**src/rtl/spm_port_arb.sv**
```systemverilog
// spm_port_arb: round-robin two-master sequencer for one SPM RAM port (3-cycle req/rdy handshake).
// Define SPM_ARB_LOCK_EN to let an owner keep the port across accesses via mN_lock_i.
module spm_port_arb #(
    parameter int ADDR_W = 12,
    parameter int DATA_W = 32
) (
    input  logic              clk,
    input  logic              rst_n,
    input  logic              m0_req_i,
    input  logic              m0_rw_i,
    input  logic [ADDR_W-1:0] m0_addr_i,
    input  logic [DATA_W-1:0] m0_wr_data_i,
    input  logic              m0_lock_i,
    output logic              m0_rdy_o,
    output logic [DATA_W-1:0] m0_rd_data_o,
    input  logic              m1_req_i,
    input  logic              m1_rw_i,
    input  logic [ADDR_W-1:0] m1_addr_i,
    input  logic [DATA_W-1:0] m1_wr_data_i,
    input  logic              m1_lock_i,
    output logic              m1_rdy_o,
    output logic [DATA_W-1:0] m1_rd_data_o,
    output logic [ADDR_W-1:0] spm_addr_o,
    output logic [DATA_W-1:0] spm_wr_data_o,
    output logic              spm_we_o,
    input  logic [DATA_W-1:0] spm_rd_data_i,
    output logic              owner_o,
    output logic              busy_o
);
`ifdef SPM_ARB_LOCK_EN
    localparam bit LOCK_EN = 1'b1;
`else
    localparam bit LOCK_EN = 1'b0;
`endif

    typedef enum logic [1:0] {IDLE, ACCESS, DONE} state_t;

    state_t            state_q;
    logic [ADDR_W-1:0] addr_q;
    logic [DATA_W-1:0] wdata_q;
    logic              we_q;
    logic              rw_q;
    logic              owner_q;
    logic              lock_q;
    logic              own_req;
    logic              own_lock;
    logic              hold;
    logic              gnt;
    logic              done;

    assign own_req  = owner_q ? m1_req_i : m0_req_i;
    assign own_lock = owner_q ? m1_lock_i : m0_lock_i;
    // A held lock beats round-robin only while its owner keeps requesting
    assign hold     = LOCK_EN && lock_q && own_req;
    assign gnt      = hold ? owner_q : (m0_req_i && m1_req_i) ? ~owner_q : m1_req_i;
    assign done     = state_q == DONE;

    always_ff @(posedge clk or negedge rst_n) begin
        if (!rst_n) begin
            state_q <= IDLE;
            addr_q  <= '0;
            wdata_q <= '0;
            we_q    <= 1'b0;
            rw_q    <= 1'b0;
            owner_q <= 1'b1;
            lock_q  <= 1'b0;
        end else begin
            case (state_q)
                IDLE: begin
                    we_q   <= 1'b0;
                    lock_q <= lock_q && own_req;
                    if (m0_req_i || m1_req_i) begin
                        addr_q  <= gnt ? m1_addr_i : m0_addr_i;
                        wdata_q <= gnt ? m1_wr_data_i : m0_wr_data_i;
                        rw_q    <= gnt ? m1_rw_i : m0_rw_i;
                        we_q    <= ~(gnt ? m1_rw_i : m0_rw_i);
                        owner_q <= gnt;
                        state_q <= ACCESS;
                    end
                end
                ACCESS: begin
                    we_q    <= 1'b0;
                    state_q <= DONE;
                end
                DONE: begin
                    lock_q  <= own_lock;
                    state_q <= IDLE;
                end
                default: state_q <= IDLE;
            endcase
        end
    end

    assign spm_addr_o    = addr_q;
    assign spm_wr_data_o = wdata_q;
    assign spm_we_o      = we_q;
    assign owner_o       = owner_q;
    assign busy_o        = state_q != IDLE;
    assign m0_rdy_o      = done && !owner_q;
    assign m1_rdy_o      = done && owner_q;
    assign m0_rd_data_o  = (m0_rdy_o && rw_q) ? spm_rd_data_i : '0;
    assign m1_rd_data_o  = (m1_rdy_o && rw_q) ? spm_rd_data_i : '0;
endmodule

```
**config.mk**
```make
export PLATFORM = asap7
export DESIGN_NAME = spm_port_arb
export DESIGN_NICKNAME = d
export VERILOG_FILES = /design/src/rtl/spm_port_arb.sv
export SDC_FILE = /design/constraint.sdc
export NUM_CORES = 1
export LEC_CHECK = 0
export BUFFER_PORTS_ARGS = -buffer_cell BUFx2_ASAP7_75t_R
export CORE_MARGIN = 1.5
export CORE_UTILIZATION = 25
export CORNER = TC
export DETAILED_ROUTE_END_ITERATION = 12
export GPL_ROUTABILITY_DRIVEN = 0
export HOLD_SLACK_MARGIN = 15.0
export SLEW_MARGIN = 20
export SYNTH_ARGS = -nofsm -noshare
export SYNTH_HDL_FRONTEND = slang
export SYNTH_SLANG_ARGS = --single-unit
```
**constraint.sdc**
```tcl
# times in ps, capacitances in fF
create_clock -name clk -period 370 [get_ports clk]
set_input_delay 74 -clock clk [delete_from_list [all_inputs] [get_ports clk]]
set_output_delay 74 -clock clk [all_outputs]
set_load 1 [all_outputs]
```
## Word level (Yosys, flattened, before mapping)

Cells that the tools add are included.

| operators by class | value |
|---|---|
| $add $sub $neg | 0 |
| multiply operators | 0 |
| div/mod/pow operators | 0 |
| magnitude comparators | 0 |
| equality and inequality tests | 3 |
| shifts and indexed selects | 0 |
| mux-type cells | 10 |
| bitwise gates (word level) | 2 |
| reductions and logical operators | 11 |

Operators by type and width:

| cell | number |
|---|---|
| $mux 32 | 3 |
| $mux 12 | 1 |
| $logic_and 1x1->1 | 5 |
| $pmux 2 s2 | 1 |
| $reduce_bool 2->1 | 2 |
| $mux 1 | 3 |
| $eq 2x1->1 const B | 1 |
| $eq 2x2->1 const B | 1 |
| $logic_not 2->1 | 1 |
| $mux 2 | 1 |
| $ne 2x2->1 const B | 1 |
| $not 1->1 | 2 |
| $pmux 1 s2 | 1 |
| $reduce_and 2->1 | 1 |
| $logic_not 1->1 | 1 |
| $logic_or 1x1->1 | 1 |

| word-level totals | value |
|---|---|
| flip-flop bits (word level) | 49 |
| bits in latches | 0 |
| memory bits (writable) | 0 |
| ROM bits | 0 |
| input bits | 128 |
| output and inout bits | 113 |
| logic and storage cells | 32 |
| memories | 0 |

## Logic depth before layout (Yosys ltp)

Gate-level depths: netlist of run 1.

| logic depth | value |
|---|---|
| depth after elaboration | 6 |
| gate-level depth with buffers | 6 |
| gate-level depth less buffers | 4 |

## Least setup slack after synthesis of run 1

No wires, ideal clock.

| timing | value |
|---|---|
| path kind | register to output |
| start | register state_q[1] |
| end | output m0_rd_data_o[10] |
| arrival time | 194.4 ps |
| required time | 296.0 ps |
| setup slack | 101.6 ps |
| stages on the path, launching flop included | 5 |
| path buffers | 1 |
| path through | DFFASRHQNx1 -> INVx1 -> AND3x1 -> BUFx2 -> AND3x1 |

| on the way | value |
|---|---|
| word-level cells in the longest chain between the ends | 4 |

RTL lines:

| element | line | RTL |
|---|---|---|
| start, declared | 38 | `state_t state_q;` |
| start signal, assigned | 60 | `state_q <= IDLE;` |
| start signal, assigned | 78 | `state_q <= ACCESS;` |
| start signal, assigned | 83 | `state_q <= DONE;` |
| $eq 2x2->1 | n/a |  |
| $logic_and 1x1->1 | 99 | `assign m0_rdy_o = done && !owner_q;` |
| $logic_and 1x1->1 | 101 | `assign m0_rd_data_o = (m0_rdy_o && rw_q) ? spm_rd_data_i : '0;` |
| $mux 32 | 101 |  |
| end, declared | 15 | `output logic [DATA_W-1:0] m0_rd_data_o,` |

No other way between the ends.

## Worst setup path in the final report of run 1

| timing | value |
|---|---|
| start | register owner_q, in the netlist owner_o |
| end | output m1_rd_data_o[12] |

| on the way | value |
|---|---|
| word-level cells in the longest chain between the ends | 3 |

RTL lines:

| element | line | RTL |
|---|---|---|
| start, declared | 43 | `logic owner_q;` |
| start signal, assigned | 77 | `owner_q <= gnt;` |
| $logic_and 1x1->1 | 100 | `assign m1_rdy_o = done && owner_q;` |
| $logic_and 1x1->1 | 102 | `assign m1_rd_data_o = (m1_rdy_o && rw_q) ? spm_rd_data_i : '0;` |
| $mux 32 | 102 |  |
| end, declared | 22 | `output logic [DATA_W-1:0] m1_rd_data_o,` |

No other way between the ends.

==> results of run 1 <==
## logic make-up (layout without fill, tap and decap cells)
logic type / Yosys count / after routing / synth area share (%)
simple gates: 114 / 114 / 22.4
compound gates: 95 / 95 / 24.8
buf+inv: 82 / 307 / 11.1
flops: 49 / 49 / 41.5
other cells: 1 / 49 / 0.0978
## cell usage in the layout, fill, tap and decap left out
cell type	Yosys	layout
OA22x2	44	44
BUFx6f	4	5
AO21x1	44	44
OAI21x1	3	3
NAND2x1	1	1
INVx1	49	48
INVx4	0	1
BUFx2	18	240
INVx2	2	3
AND2x4	1	1
TIEHIx1	1	49
AND3x1	66	64
BUFx4	0	5
DFFASRHQNx1	49	49
NOR2x1	1	1
OA21x2	2	2
AO32x1	1	1
AND3x2	0	2
AO221x2	1	1
AND2x2	45	45
BUFx3	8	5
## routing by layer
metal  vias to the layer above  wire length [um]  track usage [%]
M5                           0                88             2.33
M3                         372               619             11.8
M2                        2192               530             13.4
M7                           -                 0                0
M1                        1643                 -                -
M6                           0                 0                0
M4                          90               281             4.63
## sequential cells by signal, summed over array words and instances, names as in the netlist
signal	cells
rw_q	1
spm_we_o	1
state_q	2
spm_addr_o	12
spm_wr_data_o	32
owner_o	1
## critical path, stage by stage (launching register included)
cell and delay, ps:
DFFASRHQNx1 76, INVx2 21, AND3x2 47, BUFx6f 33, AND3x1 28, BUFx2 20
## worst max path at each step
stage	end	slack (ps)
floorplan	m0_rd_data_o[10]	102
global placement	m0_rd_data_o[10]	55
detailed placement	m0_rd_data_o[10]	50
CTS	m1_rd_data_o[3]	5
global route	m1_rd_data_o[10]	-2
finish	m1_rd_data_o[12]	9
## repair_timing
action,CTS,global route
gates cloned,0,0
setup buffers,1,1
resized for setup,2,0
setup endpoints to repair,48,24
endpoints found under the hold margin,0,0
## stage by stage
stage	setup WS, ps	setup TNS [ps]	power, W	util, %
detailed placement	49.6	0	0.000914	37.0
floorplan	102	0	0.000747	-
finish	8.79	0	0.000990	37.6
CTS	5.26	0	0.000998	37.5
global route	-1.61	-3.42	0.00103	37.6
global placement	54.9	0	0.000908	37.0
## power by group through the flow
stage / registers (W) / clock network (W) / logic, W
floorplan: 0.000314 / 0 / 0.000432
global placement: 0.000318 / 0 / 0.000590
detailed placement: 0.000319 / 0 / 0.000595
CTS: 0.000311 / 0.0000856 / 0.000601
global route: 0.000314 / 0.0000895 / 0.000629
finish: 0.000310 / 0.0000824 / 0.000597
## layout make-up
type / count / area (um^2) / share of cell area [%]
multi-input cells: 209 / 21.2 / 31.9
flip-flops and latches: 49 / 18.6 / 28.0
repair buffers: 248 / 18.5 / 27.9
well taps: 98 / 2.86 / 4.31
inverters: 51 / 2.27 / 3.43
tie cells: 49 / 2.14 / 3.23
clock buffers: 7 / 0.656 / 0.990
clock inverters: 1 / 0.0875 / 0.132
==> results.toml, run 1 <==
[routing]
wirelength_um = 1520
drt_iter0_drc = 98
drt.antenna.violating_nets = 0
vias = 4297
drt_first_pass_iters = 3
vias_per_cell = 6.04
drc_errors = 0
wl_per_cell_um = 2.13

[synth]
synth_seq_area_share_pct = 41.5
yosys_warnings = 1
syn_area_um2 = 44.7
synth_common_cells = "66 x AND3x1, 49 x DFFASRHQNx1, 49 x INVx1"
post-synth-top-count-cell = "AND3x1"
ys_top_cells_by_area = "DFFASRHQNx1 42%, OA22x2 14%, AND3x1 13%"
synth.top_cell.area_share_pct = 41.5
postSynth.asyncResetShare_pct = 100
synth_cell_types = 19
avgSynthCellArea_um2 = 0.131
synth_ff_type = "DFFASRHQNx1"
synth_cells = 341
synth_largest_area_cell = "DFFASRHQNx1"
synth_seq_cells = 49

[power]
power.switching_w = 0.000369
clkPwrFrac_pct = 8.3
power_leakage_nw = 50.6
peakVddDrop_mv = 2.41
p_sw_share_pct = 37.3
pwr-share-comb_pct = 60.3
seqPwrFrac_pct = 31.4
p_int_w = 0.000621
p_per_area_nw_per_um2 = 14900

[sta]
max_freq_ghz = 2.77
max_slew_margin_pct = 43.0
final-max-slew-violation-count = 0
holdWs_ps = 21.0
hold_violations = 0
setup_viol_count_final = 0
tightest_slew_ps = 182
rsz0062_at_grt = "true"
min_period_over_period_pct = 97.6
fin_skew_ps = 2.73
fin_crit_ps = 361

[clocking]
cts_made_buffers = 5
cts_hold_buf = 0
insertion_delay_ps = 57
root_buffer = "BUFx4"
cts_buffer_depth = 2
htreeDepth = 2
cts_tree = "done"
cts.sinks = 49
clk_pin_slew_ps = 28

[placed_design]
hpwl_um = 1230
port_buffers = 238
placed_area_um2 = 65.3
placed_cells = 702

[worst_hold_path]
min_path_type = "input pin to asynchronous set/reset pin"

[cells_and_area]
final_nets = 741
finalNonFillerCells = 712
diodes = 0
fillCellCount = 872
drive_above_1_share_pct = 57.7
area_delta_synth_final_pct = 48.2
design_area_um2 = 66.3

[floorplan]
start_util_pct = 25.3
io_pins = 241
rows = 49
die-area_um2 = 268
core_area_um2 = 176
die_w_um = 16.4
die_h_um = 16.4

[critical_path]
r2r-start = "state_q[0]$_DFFE_PN0P_"
r2r-end = "spm_wr_data_o[28]$_DFFE_PN0P_"
worstPathArrival_ps = 287
reg2reg_depth = 5
crit_required_ps = 296
reg2reg_slack_ps = 79
startpoint = "owner_o$_DFFE_PN1P_"
cp-end-kind = "output pin"
cp-start-kind = "flip-flop"
crit_type = "flip-flop to output pin"
crit_path_max_fanout = 24

[grt]
grt_pass1_vias = 4191
grt_pass1_wl_um = 2230
globalRoute.totalOverflow = 0
grt_max_degree = 46
grt_util_all_layers_pct = 6.50

[status]
outcome = "completed"

[run]
cap_violations = 0
(Power assumes the default switching activity.)
==> inputs of run 2 (changes only) <==
--- a/config.mk
+++ b/config.mk
@@ -7,11 +7,12 @@
 export LEC_CHECK = 0
 export BUFFER_PORTS_ARGS = -buffer_cell BUFx2_ASAP7_75t_R
 export CORE_MARGIN = 1.5
-export CORE_UTILIZATION = 25
+export CORE_UTILIZATION = 47
 export CORNER = TC
 export DETAILED_ROUTE_END_ITERATION = 12
 export GPL_ROUTABILITY_DRIVEN = 0
 export HOLD_SLACK_MARGIN = 15.0
+export PLACE_DENSITY = 0.87
 export SLEW_MARGIN = 20
 export SYNTH_ARGS = -nofsm -noshare
 export SYNTH_HDL_FRONTEND = slang
==> results.toml, run 2 (synthesis results as in run 1) <==
[routing]
wl_m3_um = 569
wl_per_cell_um = 2.09
wl_m4_um = 312
drt.antenna.violating_nets = 0
drt_first_pass_iters = 3
vias = 4337
drt_iter0_drc = 87
drc_errors = 0
wirelength_um = 1430
wl_m2_um = 436
vias_per_cell = 6.34

[floorplan]
io_pins = 241
die-area_um2 = 163
die_w_um = 12.8
die_h_um = 12.8
core_area_um2 = 91.9
rows = 35
start_util_pct = 48.7

[critical_path]
worst-path-buf-inv = 3
r2r-start = "state_q[1]$_DFFE_PN0P_"
crit_required_ps = 296
critical_path_depth = 5
slowest_stage = "DFFASRHQNx1"
cp-start-kind = "flip-flop"
crit_path_max_fanout = 33
reg2reg_depth = 5
critical_path.top_delay_family = "buffers and inverters"
crit_type = "flip-flop to output pin"
worstPathArrival_ps = 281
path_cells = "INVx1, AND3x1, BUFx3, AND3x1, BUFx2"
cpPeakStageDelay_ps = 70
reg2reg_slack_ps = 88
cp-end-kind = "output pin"
r2r-end = "spm_wr_data_o[25]$_DFFE_PN0P_"
cp_common_cell = "AND3x1"

[status]
outcome = "completed"

[worst_hold_path]
min_path_type = "input pin to asynchronous set/reset pin"

[cells_and_area]
final_cell_mix = "245 x BUFx2, 66 x AND3x1, 49 x DFFASRHQNx1, 49 x TIEHIx1, 48 x INVx1"
area_delta_synth_final_pct = 45.3
design_area_um2 = 65.0
fin_util_pct = 70.7
diodes = 0
layout_commonest_cell = "BUFx2"
largest_reg_flops = 32
final_nets = 741
drive_above_1_share_pct = 57.3

[sta]
setup_viol_count_final = 0
max_slew_margin_pct = 43.3
max_freq_ghz = 2.81
rsz0062_at_grt = "false"
tightest_slew_ps = 182
hold_violations = 0
min_period_over_period_pct = 96.0
holdWs_ps = 28.1
fin_skew_ps = 3.72
setup_tns_ps = 0
fin_crit_ps = 355
final-max-slew-violation-count = 0

[power]
peakVddDrop_mv = 4.06
total_power_w = 0.000970
power.switching_w = 0.000367
p_int_w = 0.000603
p_per_area_nw_per_um2 = 14900
p_sw_share_pct = 37.8
power_leakage_nw = 49.6
clkPwrFrac_pct = 7.5
seqPwrFrac_pct = 31.9
pwr-share-comb_pct = 60.6

[clocking]
cts_tree = "done"
cts.sinks = 49
cts_buffer_depth = 2
root_buffer = "BUFx2"
insertion_delay_ps = 57
htreeDepth = 2
cts_made_buffers = 5
clk_pin_slew_ps = 48

[grt]
grt_util_all_layers_pct = 10.2
globalRoute.totalOverflow = 0
grt_pass1_vias = 4185
grt_pass1_wl_um = 2170
grt_max_degree = 47

[placed_design]
hpwl_um = 1150
placed_area_um2 = 64.1
port_buffers = 238

[run]
cap_violations = 0
run 2: stage by stage:
stage / setup WS (ps) / instances
floorplan: 102 / 389
global placement: 74.0 / 673
detailed placement: 70.1 / 673
CTS: 4.12 / 683
global route: 1.50 / 684
finish: 14.6 / 684
run 2: worst max-delay path by stage:
stage / start / end
final: state_q[1]$_DFFE_PN0P_ / m0_rd_data_o[0]
after global routing: owner_o$_DFFE_PN1P_ / m1_rd_data_o[9]
after CTS: owner_o$_DFFE_PN1P_ / m1_rd_data_o[8]
after detailed placement: state_q[1]$_DFFE_PN0P_ / m0_rd_data_o[0]
after global placement: state_q[1]$_DFFE_PN0P_ / m0_rd_data_o[0]
after floorplan: state_q[1]$_DFFE_PN0P_ / m0_rd_data_o[10]
run 2: worst reg2reg max path, stage by stage (launching register included):
cell         delay, ps
DFFASRHQNx1         68
BUFx3               25
AND2x4              21
OAI21x1             14
INVx2               70
OA22x2              69
run 2: power by group through the flow:
stage / registers, W / logic [W] / clock network [W]
2_1_floorplan: 0.000314 / 0.000432 / 0
3_3_place_gp: 0.000317 / 0.000572 / 0
3_5_place_dp: 0.000319 / 0.000581 / 0
4_1_cts: 0.000311 / 0.000586 / 0.0000735
5_1_grt: 0.000313 / 0.000620 / 0.0000775
6_report: 0.000309 / 0.000587 / 0.0000730
run 2: routing by layer:
metal / part of all wire [%] / up-vias / global-route usage [%]
M4: 22 / 94 / 8.49
M5: 7.9 / 2 / 4.92
M3: 40 / 418 / 17.9
M7: 0 / - / 0
M2: 30 / 2180 / 19.8
M6: 0 / 0 / 0
M1: - / 1643 / -
run 2: area by class of cell:
type	count	area (um^2)
fillers	491	26.9
clock inverters	2	0.175
flip-flops and latches	49	18.6
tie cells	49	2.14
inverters	51	2.27
clock buffers	6	0.437
repair buffers	248	18.2
multi-input cells	209	21.1
well taps	70	2.04
run 2: repair_timing:
action                                 4_1_cts  5_1_grt
setup buffers                                1        1
cloned                                       0        0
hold buffers                                 1        0
endpoints found under the hold margin        5        0
setup endpoints to repair                    2       32
gates resized for setup                      0        0
==> inputs of run 3 (changes only) <==
==> constraint.sdc (replaced) <==
# times in ps, capacitances in fF
create_clock -name clk -period 420 [get_ports clk]
set_input_delay 84 -clock clk [delete_from_list [all_inputs] [get_ports clk]]
set_output_delay 84 -clock clk [all_outputs]
set_load 1 [all_outputs]
==> results.toml, run 3 (synthesis results as in run 1) <==
[floorplan]
io_pins = 241
core_area_um2 = 91.9
start_util_pct = 48.7
die_h_um = 12.8
die-area_um2 = 163
die_w_um = 12.8
rows = 35

[routing]
drt_first_pass_iters = 4
vias = 4318
wl_per_cell_um = 2.09
drt.antenna.violating_nets = 0
drc_errors = 0
wl_m3_um = 581
wirelength_um = 1420
wl_m2_um = 445
vias_per_cell = 6.35
drt_iter0_drc = 97
wl_m4_um = 294

[run]
cap_violations = 0

[sta]
tightest_slew_ps = 188
setup_tns_ps = 0
max_slew_margin_pct = 41.3
fin_skew_ps = 4.86
max_freq_ghz = 2.59
fin_crit_ps = 387
final-max-slew-violation-count = 0
setup_viol_count_final = 0
min_period_over_period_pct = 92.1
rsz0062_at_grt = "false"
hold_violations = 0

[cells_and_area]
final_nets = 737
largest_reg_flops = 32
layout_commonest_cell = "BUFx2"
drive_above_1_share_pct = 57.0
fin_util_pct = 70.6
final_cell_mix = "243 x BUFx2, 66 x AND3x1, 49 x DFFASRHQNx1, 49 x TIEHIx1, 48 x INVx1"
fillCellCount = 480
area_delta_synth_final_pct = 44.9
diodes = 0

[clocking]
insertion_delay_ps = 57
cts_made_buffers = 5
root_buffer = "BUFx2"
cts_tree = "done"
htreeDepth = 2
cts_buffer_depth = 2
cts_hold_buf = 0
cts_resized = 0
cts_setup_buffers = 0
cts.sinks = 49
clk_pin_slew_ps = 46

[critical_path]
path_cells = "INVx1, AND3x1, BUFx3, AND3x1, BUFx2"
cpPeakStageDelay_ps = 81
slowest_stage = "DFFASRHQNx1"
crit_required_ps = 336
cp_common_cell = "AND3x1"
cp-end-kind = "output pin"
cp-start-kind = "flip-flop"
crit_path_max_fanout = 33
worstPathArrival_ps = 303
crit_type = "flip-flop to output pin"

[grt]
grt_pass1_wl_um = 2170
globalRoute.totalOverflow = 0
grt_max_degree = 47
grt_pass1_vias = 4154
grt_util_all_layers_pct = 10.2

[worst_hold_path]
min_path_type = "input pin to asynchronous set/reset pin"

[placed_design]
hpwl_um = 1140
port_buffers = 238

[power]
total_power_w = 0.000856
peakVddDrop_mv = 4.45
p_per_area_nw_per_um2 = 13200
power_leakage_nw = 49.5

[status]
outcome = "completed"
==> run 3: cell count changes in the layout (fill, tap and decap cells not counted) <==
| cell | before | now |
|---|---|---|
| INVx3 | 1 | 2 |
| BUFx3 | 9 | 5 |
| BUFx10 | 0 | 1 |
| BUFx2 | 245 | 243 |
| BUFx6f | 0 | 1 |
| INVx5 | 1 | 0 |
==> run 3: through the flow <==
stage | worst slack (ps) | area (um^2) | std cells | hold WS, ps
global placement | 113 | 64.1 | 672 | 57.0
finish | 33.3 | 64.8 | 680 | 50.3
CTS | 36.1 | 64.8 | 680 | 51.3
floorplan | 142 | 46.8 | 389 | 54.8
global route | 25.9 | 64.8 | 680 | 48.8
detailed placement | 107 | 64.1 | 672 | 57.1
==> run 3: worst paths after layout <==
check / startpoint / end / slack, ps / cells past startpoint
worst max-delay path: state_q[1]$_DFFE_PN0P_ / m0_rd_data_o[15] / 33 / 5
worst max register to register: state_q[0]$_DFFE_PN0P_ / spm_addr_o[11]$_DFFE_PN0P_ / 136 / 4
worst min-delay path: rst_n / spm_wr_data_o[3]$_DFFE_PN0P_ / 50 / 1
max in group asynchronous: rst_n / spm_wr_data_o[25]$_DFFE_PN0P_ / 270 / 2
min in group clk: spm_we_o$_DFFE_PN0P_ / spm_we_o$_DFFE_PN0P_ / 54 / 1
worst min register to register: spm_we_o$_DFFE_PN0P_ / spm_we_o$_DFFE_PN0P_ / 54 / 1
==> run 3: area by class of cell <==
cell class                      count  area (um^2)  area share (%)
Clock buffer                        6        0.569           0.877
Clock inverter                      2        0.146           0.225
Inverter                           51         2.27            3.51
Multi-Input combinational cell    209         21.1            32.6
Sequential cell                    49         18.6            28.7
Tap cell                           70         2.04            3.15
Tie cell                           49         2.14            3.31
Timing Repair Buffer              244         17.9            27.7
==> run 3: power by group <==
group | internal [W] | switching (W)
Sequential | 0.000248 | 0.0000264
Combinational | 0.000263 | 0.000249
Clock | 0.0000242 | 0.0000456
Total | 0.000535 | 0.000321
==> run 3: critical path: cells and delay by family, from the launching register on <==
family | cells | cell delay, ps
and+or+nand+nor | 2 | 65
DFF | 1 | 81
buffers and inverters | 3 | 93
==> run 3: layer usage <==
layer / track usage, % / up-vias
M1: - / 1635
M2: 20.2 / 2184
M3: 18.3 / 401
M4: 8.08 / 96
M5: 4.05 / 2
M6: 0 / 0
M7: 0 / -
